==> config.mk <==
export PLATFORM = asap7
export DESIGN_NAME = ping_initiator
export DESIGN_NICKNAME = d
export VERILOG_FILES = /design/src/rtl/ping_pong_pkg.sv /design/src/rtl/ping_initiator_delay_timer.sv /design/src/rtl/ping_initiator.sv
export SDC_FILE = /design/constraint.sdc
export NUM_CORES = 1
export LEC_CHECK = 0
export BUFFER_PORTS_ARGS = -buffer_cell BUFx3_ASAP7_75t_R
export CAP_MARGIN = 20
export CORE_MARGIN = 2.5
export CORE_UTILIZATION = 50
export CORNER = TC
export DETAILED_ROUTE_END_ITERATION = 7
export PLACE_DENSITY = 0.74
export REMOVE_ABC_BUFFERS = 1
export SYNTH_ARGS = -nofsm -noshare
export SYNTH_HDL_FRONTEND = slang
export SYNTH_SLANG_ARGS = --single-unit
==> constraint.sdc <==
# times in ps, capacitances in fF
create_clock -name clk -period 360 [get_ports clk]
set_clock_uncertainty 10 [all_clocks]
set_input_delay 72 -clock clk [delete_from_list [all_inputs] [get_ports clk]]
set_output_delay 72 -clock clk [all_outputs]
set_load 0.5 [all_outputs]
==> src/rtl/ping_pong_pkg.sv <==
// ============================================================================
// Module  : ping_pong_pkg
// Brief   : Shared types, default constants and width helper for the
//           ping/pong initiator slice.
// Revision: 1.0 - initial release
// ============================================================================
`default_nettype none

package ping_pong_pkg;

  // Default run configuration
  localparam int DEF_ROUNDS         = 10;
  localparam int DEF_START_DELAY    = 100;
  localparam int DEF_RESP_DELAY     = 1;
  localparam int DEF_TIMEOUT_CYCLES = 256;

  // Initiator sequencing states
  typedef enum logic [2:0] {
    IDLE       = 3'd0,
    START_WAIT = 3'd1,
    WAIT_PONG  = 3'd2,
    PONG_DLY   = 3'd3,
    DONE       = 3'd4,
    ERROR      = 3'd5
  } state_e;

  // Bits needed to hold the values 0..n (never less than one bit)
  function automatic int cnt_w(input int n);
    if (n <= 1) return 1;
    return $clog2(n + 1);
  endfunction

endpackage : ping_pong_pkg

`default_nettype wire

==> src/rtl/ping_initiator_delay_timer.sv <==
// ============================================================================
// Module  : delay_timer
// Brief   : Loadable down-counter. A load takes priority over counting; the
//           counter holds at zero and flags it on 'zero'.
// Revision: 1.0 - initial release
// ============================================================================
`default_nettype none

module delay_timer #(
  parameter int W = 8
) (
  input  logic         clk,
  input  logic         rst,
  input  logic         load,
  input  logic [W-1:0] load_val,
  input  logic         en,
  output logic         zero
);

  logic [W-1:0] r_cnt;

  // Count register: load wins, otherwise decrement while enabled and non-zero
  always_ff @(posedge clk) begin
    if (rst) begin
      r_cnt <= '0;
    end else if (load) begin
      r_cnt <= load_val;
    end else if (en && (r_cnt != '0)) begin
      r_cnt <= r_cnt - W'(1);
    end
  end

  assign zero = (r_cnt == '0);

endmodule : delay_timer

`default_nettype wire

==> src/rtl/ping_initiator.sv <==
// ============================================================================
// Module  : ping_initiator
// Brief   : Drives the ping side of a ping/pong exchange: start delay, ping,
//           wait for pong, response delay, log round, repeat ROUNDS times.
//           Optional pong watchdog enabled by defining PING_TIMEOUT_EN.
// Revision: 1.0 - initial release
// ============================================================================
`default_nettype none

module ping_initiator
  import ping_pong_pkg::*;
#(
  parameter int ROUNDS         = DEF_ROUNDS,
  parameter int START_DELAY    = DEF_START_DELAY,
  parameter int RESP_DELAY     = DEF_RESP_DELAY,
  parameter int TIMEOUT_CYCLES = DEF_TIMEOUT_CYCLES
) (
  input  logic                       clk,
  input  logic                       rst,
  input  logic                       start,
  output logic                       ping_o,
  input  logic                       pong_i,
  output logic                       pong_log,
  output logic [cnt_w(ROUNDS)-1:0]   round_cnt,
  output logic                       busy,
  output logic                       done,
  output logic                       spurious,
  output logic                       err
);

  localparam int c_cnt_w   = cnt_w(ROUNDS);
  localparam int c_tmr_max = (START_DELAY > RESP_DELAY) ? START_DELAY : RESP_DELAY;
  localparam int c_tmr_w   = cnt_w(c_tmr_max);

  localparam logic [c_cnt_w-1:0] c_last_cnt = c_cnt_w'(ROUNDS - 1);
  localparam logic [c_tmr_w-1:0] c_start_ld = c_tmr_w'(START_DELAY - 1);
  localparam logic [c_tmr_w-1:0] c_resp_ld  = c_tmr_w'(RESP_DELAY - 1);

  state_e               r_state;
  state_e               w_state_nxt;

  logic                 w_start_acc;
  logic                 w_pong_acc;
  logic                 w_tmr_load;
  logic [c_tmr_w-1:0]   w_tmr_load_val;
  logic                 w_tmr_en;
  logic                 w_tmr_zero;
  logic                 w_wd_zero;

  logic                 r_ping, r_log, r_busy, r_done, r_spur, r_err;
  logic [c_cnt_w-1:0]   r_cnt;
  logic                 w_ping_nxt, w_log_nxt, w_busy_nxt, w_done_nxt, w_spur_nxt, w_err_nxt;
  logic [c_cnt_w-1:0]   w_cnt_nxt;

  // A start is only honoured while not running; a pong only counts when it
  // arrives in WAIT_PONG after the ping cycle itself.
  assign w_start_acc = start && ((r_state == IDLE) || (r_state == DONE) || (r_state == ERROR));
  assign w_pong_acc  = pong_i && (r_state == WAIT_PONG) && !r_ping;

  // Shared timer for the start delay and the response delay
  delay_timer #(
    .W (c_tmr_w)
  ) u_dly (
    .clk      (clk),
    .rst      (rst),
    .load     (w_tmr_load),
    .load_val (w_tmr_load_val),
    .en       (w_tmr_en),
    .zero     (w_tmr_zero)
  );

`ifdef PING_TIMEOUT_EN
  localparam int c_wd_w = cnt_w(TIMEOUT_CYCLES);
  localparam logic [c_wd_w-1:0] c_wd_ld = c_wd_w'(TIMEOUT_CYCLES - 1);

  // Watchdog re-armed on every WAIT_PONG entry, which always coincides with a ping
  delay_timer #(
    .W (c_wd_w)
  ) u_wd (
    .clk      (clk),
    .rst      (rst),
    .load     (w_ping_nxt),
    .load_val (c_wd_ld),
    .en       (r_state == WAIT_PONG),
    .zero     (w_wd_zero)
  );
`else
  logic w_unused_timeout;
  assign w_unused_timeout = ^TIMEOUT_CYCLES;
  assign w_wd_zero        = 1'b0;
`endif

  // State and registered outputs
  always_ff @(posedge clk) begin
    if (rst) begin
      r_state <= IDLE;
      r_ping  <= 1'b0;
      r_log   <= 1'b0;
      r_cnt   <= '0;
      r_busy  <= 1'b0;
      r_done  <= 1'b0;
      r_spur  <= 1'b0;
      r_err   <= 1'b0;
    end else begin
      r_state <= w_state_nxt;
      r_ping  <= w_ping_nxt;
      r_log   <= w_log_nxt;
      r_cnt   <= w_cnt_nxt;
      r_busy  <= w_busy_nxt;
      r_done  <= w_done_nxt;
      r_spur  <= w_spur_nxt;
      r_err   <= w_err_nxt;
    end
  end

  // Next state and delay timer control
  always_comb begin
    w_state_nxt    = r_state;
    w_tmr_load     = 1'b0;
    w_tmr_load_val = c_start_ld;
    w_tmr_en       = 1'b0;
    case (r_state)
      IDLE, DONE, ERROR: begin
        if (start) begin
          w_state_nxt = START_WAIT;
          w_tmr_load  = 1'b1;
        end
      end
      START_WAIT: begin
        w_tmr_en = 1'b1;
        if (w_tmr_zero) w_state_nxt = WAIT_PONG;
      end
      WAIT_PONG: begin
        // A pong in the expiry cycle still wins over the watchdog
        if (w_pong_acc) begin
          w_state_nxt    = PONG_DLY;
          w_tmr_load     = 1'b1;
          w_tmr_load_val = c_resp_ld;
        end else if (w_wd_zero) begin
          w_state_nxt = ERROR;
        end
      end
      PONG_DLY: begin
        w_tmr_en = 1'b1;
        if (w_tmr_zero) w_state_nxt = (r_cnt == c_last_cnt) ? DONE : WAIT_PONG;
      end
      default: w_state_nxt = IDLE;
    endcase
  end

  // Next values of the registered outputs
  always_comb begin
    w_ping_nxt = (w_state_nxt == WAIT_PONG) && (r_state != WAIT_PONG);
    w_log_nxt  = (r_state == PONG_DLY) && w_tmr_zero;
    w_busy_nxt = (w_state_nxt == START_WAIT) || (w_state_nxt == WAIT_PONG) ||
                 (w_state_nxt == PONG_DLY);
    w_done_nxt = (w_state_nxt == DONE);
    w_err_nxt  = (w_state_nxt == ERROR);
    w_cnt_nxt  = r_cnt;
    w_spur_nxt = r_spur | (pong_i & ~w_pong_acc);
    if (w_start_acc) begin
      w_cnt_nxt  = '0;
      w_spur_nxt = 1'b0;
    end else if (w_log_nxt) begin
      w_cnt_nxt  = r_cnt + c_cnt_w'(1);
    end
  end

  assign ping_o    = r_ping;
  assign pong_log  = r_log;
  assign round_cnt = r_cnt;
  assign busy      = r_busy;
  assign done      = r_done;
  assign spurious  = r_spur;
  assign err       = r_err;

endmodule : ping_initiator

`default_nettype wire
# Yosys cells after proc, flatten, opt, wreduce, memory -nomap -nowiden
# Cells that the tools add are included.
# word_totals
out_inout_bits	10
n_memories	0
ram_bits	0
latch_bits	0
rom_bits	0
register_bits	20
# classes
n_reduce_logical	18
n_lt_le_gt_ge	0
div	0
bitwise_logic	3
eq_ne	12
mul	0
shift	0
mux	14
addsub	2
# op_table
operator	n
7-bit two-way mux	4
3-bit two-way mux	5
3-bit by 2-bit == test with 1-bit output, second input constant	4
3-bit == test, second input constant	4
3-bit case mux with 4 select lines	1
7-bit zero test	1
7-bit nonzero test	1
7-bit by 1-bit subtractor with 7-bit output, second input constant	1
3-bit by 1-bit == test with 1-bit output, second input constant	2
1-bit logical AND	6
4-bit by 1-bit adder with 4-bit output, second input constant	1
4-bit == test, second input constant	1
1-bit logical OR	4
2-bit OR reduction	2
3-bit zero test	1
1-bit two-way mux	3
3-bit by 2-bit != test with 1-bit output, second input constant	1
3-bit OR reduction	1
1-bit case mux with 2 select lines	1
2-bit nonzero test	1
1-bit AND	1
1-bit zero test	1
1-bit inverter	1
1-bit bitwise OR	1

# Logic depth before layout (Yosys ltp)
# Gate-level depths: netlist of the first run.
# logic_depth
ltp_word	8
mapped_depth	6
mapped_depth_nobuf	5

# Hierarchy
# Synthesis of the first run repeated with hierarchy kept, for this count alone.
# unflattened
cells_unflattened	132
hier_area_um2	15.878
# modules_own_cells
mod	area_each_um2	n_inst	seq_area_each_um2	cells_per_inst
ping_initiator	9.681	1	3.791	80
delay_timer	6.196	1	2.041	52

# Worst setup path before layout of the first run
# No wires, ideal clock.
# synth_path
path_type	flip-flop to flip-flop
start	register u_dly.r_cnt[0]
end	register r_ping, in the netlist ping_o
setup_ps	20.2
slack_ps	74.5
period_less_slack_ps	285.5
stages_incl_launch_ff	7
required_ps	329.8
arrival_ps	255.3
cell_sequence	DFFHQNx1 > AND4x1 > BUFx6f > AOI211x1 > OR3x1 > NOR2x1 > OA211x2
# synth_via
elab_chain_len	5
# synth_lines
element	line_no	source
from (decl)	ping_initiator_delay_timer.sv:20	logic [W-1:0] r_cnt;
from (signal assigned)	ping_initiator_delay_timer.sv:27	r_cnt <= load_val;
from (signal assigned)	ping_initiator_delay_timer.sv:29	r_cnt <= r_cnt - W'(1);
7-bit zero test (*)	ping_initiator_delay_timer.sv:33	assign zero = (r_cnt == '0);
3-bit two-way mux (on tied branches)	ping_initiator.sv:145, ping_initiator.sv:131	
3-bit case mux with 4 select lines (*)	ping_initiator.sv:122	case (r_state)
3-bit by 2-bit == test with 1-bit output (*)	ping_initiator.sv:153	w_ping_nxt = (w_state_nxt == WAIT_PONG) && (r_state != WAIT_PONG);
1-bit logical AND (*)	ping_initiator.sv:153	
to (signal assigned)	ping_initiator.sv:106	r_ping <= w_ping_nxt;
to (decl)	ping_initiator.sv:50	logic r_ping, r_log, r_busy, r_done, r_spur, r_err;
# Mark *: on every way between the ends. The rest lies on a longest branch, timed or not.
# A chain may end at the register's enable or synchronous reset.

# Worst setup path after layout of the first run
# layout_path
start	register u_dly.r_cnt[0]
end	register u_dly.r_cnt[2]
# layout_via
elab_chain_len	3
# layout_lines
element	line_no	source
7-bit by 1-bit subtractor with 7-bit output / 7-bit nonzero test (equally long branches)	ping_initiator_delay_timer.sv:29, ping_initiator_delay_timer.sv:28	
7-bit two-way mux / 1-bit logical AND (equally long branches)	ping_initiator_delay_timer.sv:28	end else if (en && (r_cnt != '0)) begin
7-bit two-way mux / 2-bit nonzero test (equally long branches)	--	
# Parallel ways exist; a longest one is shown, timed or not. The select of a mux whose other input is x is not followed.

==> flow_summary.toml, run 1 <==
[outcome]
status = "completed"

[sta]
worst_pin_slew_ps = 97.8
post-route-period-util_pct = 87.6
relSlewSlack_pct = 69.4
slew_violations = 0
rsz0062_at_grt = "no"
finalWorstPathRequiredPeriod_ps = 315
max_freq_ghz = 3.17
setup_viol = 0
setup_tns_ps = 0
final_hold_viol_count = 0

[power]
clockPowerShare_pct = 17.7
max-vdd-ir-drop_mv = 4.49
p_switching_mw = 0.0457
p_leak_nw = 14.1
p_per_area_nw_per_um2 = 9580
seq_power_share_pct = 52.5
p_int_mw = 0.107
sw_frac_of_total_pct = 29.9
pwr-share-comb_pct = 29.9

[logic_synthesis]
netlist-cell-type-count = 23
synth_flop_cell = "DFFHQNx1"
seq_area_frac_synth_pct = 42.7
ys_ff_latch = 20
yosys_warnings = 1
avgSynthCellArea_sq_um = 0.134
synthCells = 102
synth_area_sq_um = 13.7
async_flop_share_pct = 0

[place]
place_hpwl_microns = 181
port_buffers = 13
place_area_sq_um = 15.7
gp_congestion = 0.465

[global_routing]
grt_pass1_wl_microns = 352
grt-ovfl-total = 0
grt_max_degree = 11
grt_pass1_vias = 813
grt_usage_pct = 2.59

[cts]
cts_resized = 0
clock-root-buffer = "BUFx2"
clk_path_buf_depth = 2
clk_pin_slew_ps = 31
post-cts-setup-buffer-count = 0
ctsHoldBuffers = 0
clk_latency_ps = 45
ctsHtreeMaxLevel = 1
clkSinkCount = 20
cts_tree = "done"
cts_buffers = 3

[route]
wl_per_cell_microns = 1.44
ant_nets = 0
drt-total-wl_microns = 221
vias_per_cell = 5.83
num_vias = 892
drc_errors = 0
dr.pass1.iters = 2
drt_iter0_drc = 14

[floorplan]
boundaryPins = 14
row_count = 18
coreArea_sq_um = 25.2
dieArea_sq_um = 105
start_util_pct = 54.2
die_h_microns = 10.2
die_w_microns = 10.2

[critical_path]
crit_path_max_incr_delay_ps = 74
worst-r2r-setup-slack_ps = 45
worstPathArrival_ps = 340
reg2reg_depth = 5
cp_cell_sequence = "AND4x1, AOI211x1, AND3x1, XNOR2x2, AND2x2"
setup.worst_path.end_class = "flop"
cp-endpoint = "u_dly.r_cnt[2]"
cp-startpoint = "u_dly.r_cnt[0]"
critPathKind = "reg -> reg"
worst_setup_path_start_kind = "flop"
timing.rr.end = "u_dly.r_cnt[2]"
crit_fanout = 8
r2r-start = "u_dly.r_cnt[0]"
slowest_stage = "DFFHQNx1"
cp.required_ps = 384

[hold_path]
worst_hold_path_type = "in -> reg"

[layout]
num-nets-final = 123
mostFrequentLayoutCells = "20 x DFFHQNx1, 16 x INVx1, 13 x BUFx3"
synthToLayoutAreaGrowth_pct = 16.5
layout-drive-gt1-share_pct = 39.3
final_area_sq_um = 15.9
final_common_cell = "DFFHQNx1"
diodes = 0

[run]
maxCapViolCount = 0
-- metal layers --
layer / global-route usage (%) / routed length (microns) / vias to the layer above
M6: 0 / 0 / 0
M5: 0.761 / 5 / 0
M4: 1.07 / 13 / 10
M7: 0 / 0 / -
M3: 4.72 / 102 / 43
M1: - / - / 377
M2: 6.04 / 99 / 462
-- per-stage QoR --
step | power [mW] | utilization, % | cells | worst slack, ps | hold WS [ps]
floorplan | 0.122 | - | 101 | 59.6 | 56.8
global placement | 0.128 | 62.3 | 150 | 50.5 | 57.9
detailed placement | 0.128 | 62.3 | 150 | 44.4 | 58.0
CTS | 0.153 | 63.2 | 153 | 45.2 | 26.1
global route | 0.157 | 63.2 | 153 | 32.5 | 25.5
finish | 0.153 | 63.2 | 153 | 44.6 | 26.9
-- critical path: cells and delay by family (launching register included) --
kind | cells | cell delay [ps]
XOR/XNOR | 1 | 30
flip-flops | 1 | 74
AO/OA/AOI/OAI | 1 | 64
AND/OR/NAND/NOR | 3 | 125
-- how the worst min path moves through the flow --
stage          startpoint        to  cells past startpoint
2_1_floorplan    spurious  spurious                      2
3_3_place_gp     spurious  spurious                      2
3_5_place_dp     spurious  spurious                      2
4_1_cts               rst  pong_log                      2
5_1_grt               rst  pong_log                      2
6_report              rst  pong_log                      2
-- synthesized netlist by cell type, types with 3 or more instances --
cell	count	area, sq um
NAND2x1	4	0.350
OA21x2	7	0.714
DFFHQNx1	20	5.83
AND2x2	11	0.962
OA211x2	3	0.350
AND3x1	8	0.700
NOR2x1	3	0.262
XNOR2x2	5	0.802
AOI21x1	3	0.350
INVx1	16	0.700
OR3x1	4	0.350
-- kinds of logic after synthesis --
group / after synthesis / synth area share, %
AOI/OAI and AO/OA: 18 / 15.9
xor gates and xnor gates: 5 / 5.87
buffers and inverters: 17 / 6.19
DFF: 20 / 42.7
and+or+nand+nor: 42 / 29.3
-- registers in the layout, indices dropped and copies added (netlist names) --
signal	count
busy	1
done	1
err	1
ping_o	1
pong_log	1
r_state	3
round_cnt	4
spurious	1
u_dly.r_cnt	7
-- area by class of cell --
type / instances / area (sq um)
flip-flops and latches: 20 / 5.83
repair buffers: 13 / 1.14
inverters: 16 / 0.700
well taps: 36 / 1.05
fillers: 147 / 9.27
clock buffers: 3 / 0.219
multi-input cells: 65 / 6.98
-- power groups by stage --
| stage | sequential, mW | combinational [mW] | clock (mW) |
|---|---|---|---|
| after CTS | 0.0801 | 0.0457 | 0.0275 |
| after detailed placement | 0.0830 | 0.0455 | 0 |
| after global routing | 0.0805 | 0.0477 | 0.0288 |
| final | 0.0801 | 0.0456 | 0.0269 |
| after floorplan | 0.0823 | 0.0395 | 0 |
| after global placement | 0.0829 | 0.0454 | 0 |
(Power assumes the default switching activity.)
==> inputs of run 2 (changes only) <==
Settings changed: SYNTH_HIERARCHICAL set to 1, SYNTH_MINIMUM_KEEP_SIZE set to 0.
==> flow_summary.toml, run 2 <==
[logic_synthesis]
netlist.area_leader.share_pct = 36.7
yosys_warnings = 33
ys_top_cells_by_count = "21 x INVx1, 20 x DFFHQNx1, 12 x AND3x1"
synth.most_common_cell = "INVx1"
synth_area_sq_um = 15.9
yosysTopAreaCell = "DFFHQNx1"
ys_ff_latch = 20
synthTopCellsByArea = "DFFHQNx1 37%, AND3x1 6.6%, INVx1 5.8%"
synth_flop_cell = "DFFHQNx1"
avgSynthCellArea_sq_um = 0.120
async_flop_share_pct = 0
netlist-cell-type-count = 29
seq_area_frac_synth_pct = 36.7
synthCells = 132

[sta]
relSlewSlack_pct = 74.8
worst_pin_slew_ps = 80.7
post-route-period-util_pct = 83.1
rsz0062_at_grt = "no"
slew_violations = 0
setup_tns_ps = 0
finalWorstPathRequiredPeriod_ps = 299
setup_viol = 0
max_freq_ghz = 3.34
hold_slack_ps = 22.3
final_hold_viol_count = 0

[floorplan]
start_util_pct = 52.9
row_count = 20
die_h_microns = 10.6
boundaryPins = 14
dieArea_sq_um = 113
die_w_microns = 10.6
coreArea_sq_um = 30.0

[cts]
cts_buffers = 3
ctsHoldBuffers = 0
cts_resized = 0
clk_latency_ps = 48
post-cts-setup-buffer-count = 0
clkSinkCount = 20
clk_pin_slew_ps = 37
clk_path_buf_depth = 2
clock-root-buffer = "BUFx2"
ctsHtreeMaxLevel = 1
cts_tree = "done"

[layout]
final_core_util_pct = 60.0
layout-drive-gt1-share_pct = 31.3
final_common_cell = "INVx1"
mostFrequentLayoutCells = "21 x INVx1, 20 x DFFHQNx1, 15 x BUFx3"
instances_no_fill = 187
num-nets-final = 152
synthToLayoutAreaGrowth_pct = 13.6
top_register = "u_dly/r_cnt"
fillCellCount = 155
seq_area_sq_um = 5.83
largest_reg_flops = 7
multi_input_area_sq_um = 8.27
diodes = 0

[hold_path]
whs_path_depth = 2
min_to = "pong_log"
hp-start = "rst"
worst_hold_path_type = "in -> reg"

[critical_path]
crit_fanout = 7
critPathKind = "reg -> reg"
worst-r2r-setup-slack_ps = 61
cp-startpoint = "u_dly/r_cnt[0]"
timing.rr.end = "round_cnt[3]"
r2r-start = "u_dly/r_cnt[0]"
cp.required_ps = 388
worst_setup_path_start_kind = "flop"
reg2reg_depth = 6
setup.worst_path.end_class = "flop"
worstPathArrival_ps = 327

[power]
p_leak_nw = 15.5
finalPower_mw = 0.165
max-vdd-ir-drop_mv = 4.34
p_per_area_nw_per_um2 = 9150

[route]
vias_per_cell = 6.05
ant_nets = 0
wl_per_cell_microns = 1.49
drt_iter0_drc = 45
dr.pass1.iters = 2
num_vias = 1132
drc_errors = 0
drt-total-wl_microns = 279

[place]
dpl.cell_count = 183
port_buffers = 13
gp_congestion = 0.464
place_hpwl_microns = 214

[global_routing]
grt_max_degree = 13
grt_pass1_vias = 1010
grt-ovfl-total = 0
grt_usage_pct = 3.03
grt_pass1_wl_microns = 450

[outcome]
status = "completed"

[run]
maxCapViolCount = 0
run 2: worst max-delay path, stage by stage, from the launching register on:
cell and delay, ps:
DFFHQNx1 79, AND4x1 41, AND2x2 26, INVx1 14
OR5x1 70, OAI21x1 19, AND3x2 29
run 2: worst max-delay path by stage:
| stage | endpoint | cells after the start | slack [ps] |
|---|---|---|---|
| global placement | round_cnt[3] | 6 | 66 |
| global route | u_dly/r_cnt[1] | 7 | 49 |
| CTS | round_cnt[3] | 6 | 61 |
| finish | round_cnt[3] | 6 | 61 |
| floorplan | round_cnt[3] | 6 | 45 |
| detailed placement | round_cnt[3] | 6 | 62 |
run 2: per-stage QoR:
stage / cell area (sq um) / setup slack [ps]
after CTS: 18.0 / 61.5
final: 18.0 / 60.9
after global routing: 18.0 / 49.0
after detailed placement: 17.7 / 62.4
after global placement: 17.7 / 65.6
after floorplan: 15.3 / 45.2
run 2: power by group:
part / internal (mW) / switching (mW)
clock network: 0.00983 / 0.0218
logic: 0.0252 / 0.0257
registers: 0.0751 / 0.00743
total: 0.110 / 0.0549
run 2: logic make-up (layout without fill, tap and decap cells):
family | count (synthesis) | in the layout | synth area share (%)
AO/OA/AOI/OAI | 26 | 26 | 18.6
other | 1 | 3 | 0.275
AND/OR/NAND/NOR | 55 | 55 | 32.3
flip-flops | 20 | 20 | 36.7
buffers and inverters | 29 | 42 | 10.9
XOR/XNOR | 1 | 1 | 1.10
run 2: metal layers:
metal	track usage (%)	routed length, microns
M2	6.94	117
M3	5.29	124
M4	1.86	32
M5	0.758	4
M6	0	0
M7	0	0
run 2: layout make-up:
class,count,share of cell area [%]
clock inverters,1,0.404
repair buffers,15,7.28
well taps,40,6.47
tie cells,3,0.728
clock buffers,3,1.21
multi-input cells,82,45.8
inverters,23,5.74
flip-flops and latches,20,32.3
==> inputs of run 3 (changes only) <==
Clock period 360 ps to 300 ps, I/O delays scaled along.
==> flow_summary.toml, run 3 (same netlist as run 2, synthesis figures left out) <==
[layout]
mostFrequentLayoutCells = "21 x INVx1, 20 x DFFHQNx1, 20 x BUFx3"
largest_reg_flops = 7
synthToLayoutAreaGrowth_pct = 16.3
top_register = "u_dly/r_cnt"
multi_input_area_sq_um = 8.27
final_common_cell = "INVx1"
diodes = 0
instances_no_fill = 192
fillCellCount = 179
seq_area_sq_um = 5.83
num-nets-final = 157
layout-drive-gt1-share_pct = 33.6

[critical_path]
critPathKind = "reg -> reg"
setup.worst_path.end_class = "flop"
worst_setup_path_start_kind = "flop"
crit_fanout = 6
cp.required_ps = 327
worstPathArrival_ps = 313

[cts]
cts_buffers = 3
ctsHtreeMaxLevel = 1
clk_latency_ps = 48
clock-root-buffer = "BUFx2"
cts_tree = "done"
ctsHoldBuffers = 0
post-cts-setup-buffer-count = 0
clkSinkCount = 20
clk_path_buf_depth = 2
clk_pin_slew_ps = 37
cts_resized = 0

[place]
port_buffers = 13
place_hpwl_microns = 235
gp_congestion = 0.484
dpl.cell_count = 188
pre_cts_slack_ps = 17.5

[route]
vias_per_cell = 5.95
wl_m2_microns = 114
m4_length_microns = 34
num_vias = 1142
ant_nets = 0
wl_per_cell_microns = 1.53
wl_m3_microns = 138
dr.pass1.iters = 3
drt-total-wl_microns = 293
drt_iter0_drc = 17
drc_errors = 0

[floorplan]
row_count = 20
start_util_pct = 52.9
dieArea_sq_um = 113
coreArea_sq_um = 30.0
die_h_microns = 10.6
boundaryPins = 14
die_w_microns = 10.6

[sta]
hold_slack_ps = 10.4
setup_viol = 0
final_hold_viol_count = 0
rsz0062_at_grt = "no"
relSlewSlack_pct = 77.6
finalWorstPathRequiredPeriod_ps = 286
fin_ws_ps = 14.5
post-route-period-util_pct = 95.2
worst_pin_slew_ps = 71.8
max_freq_ghz = 3.50
slew_violations = 0

[run]
maxCapViolCount = 0

[hold_path]
worst_hold_path_type = "in -> reg"

[outcome]
status = "completed"

[global_routing]
grt_pass1_wl_microns = 471
grt_usage_pct = 3.20
grt_max_degree = 13
grt-ovfl-total = 0
grt_pass1_vias = 1077

[power]
max-vdd-ir-drop_mv = 5.27
p_leak_nw = 16.2
finalPower_mw = 0.202
p_per_area_nw_per_um2 = 11000
==> run 3: path summary, 6_finish.rpt <==
| kind | to | slack, ps | startpoint | depth (start not counted) |
|---|---|---|---|---|
| worst max-delay path | round_cnt[3] | 14 | u_dly/r_cnt[2] | 6 |
| worst min-delay path | pong_log | 10 | rst | 2 |
| worst max register to register | round_cnt[3] | 14 | u_dly/r_cnt[2] | 6 |
| worst min register to register | spurious | 57 | spurious | 2 |
==> run 3: cell type report <==
class / instances / share of cell area [%]
inverter: 23 / 5.60
clock inverter: 1 / 0.395
sequential: 20 / 31.6
timing repair buffer: 20 / 9.47
tap: 40 / 6.31
tie: 3 / 0.710
multi-input combinational: 82 / 44.8
clock buffer: 3 / 1.18
==> run 3: worst max-delay path, cell delays in order, from the launching register on <==
cell and delay (ps):
DFFHQNx1 65, AND4x1 38, AND2x2 27, INVx1 14, OR5x1 71, OAI21x1 19, AND3x2 29
==> run 3: report_power, final <==
group	total [mW]	leakage [nW]	internal, mW	switching [mW]
combinational	0.0692	11.4	0.0339	0.0353
sequential	0.0957	4.46	0.0901	0.00566
clock	0.0375	0.281	0.0118	0.0257
==> run 3: metal layers <==
layer | vias to the layer above | GRT usage, % | part of all wire [%]
M4 | 8 | 1.82 | 12
M3 | 59 | 6.18 | 47
M7 | - | 0 | 0
M5 | 0 | 0.758 | 1.7
M2 | 592 | 6.84 | 39
M6 | 0 | 0 | 0
M1 | 483 | - | -
==> run 3: stage by stage <==
step / utilization, % / TNS [ps] / cell area [sq um]
after floorplan: - / -45.9 / 15.3
after global placement: 60.5 / 0 / 18.2
after detailed placement: 60.5 / 0 / 18.2
after CTS: 61.5 / 0 / 18.5
after global routing: 61.5 / 0 / 18.5
final: 61.5 / 0 / 18.5
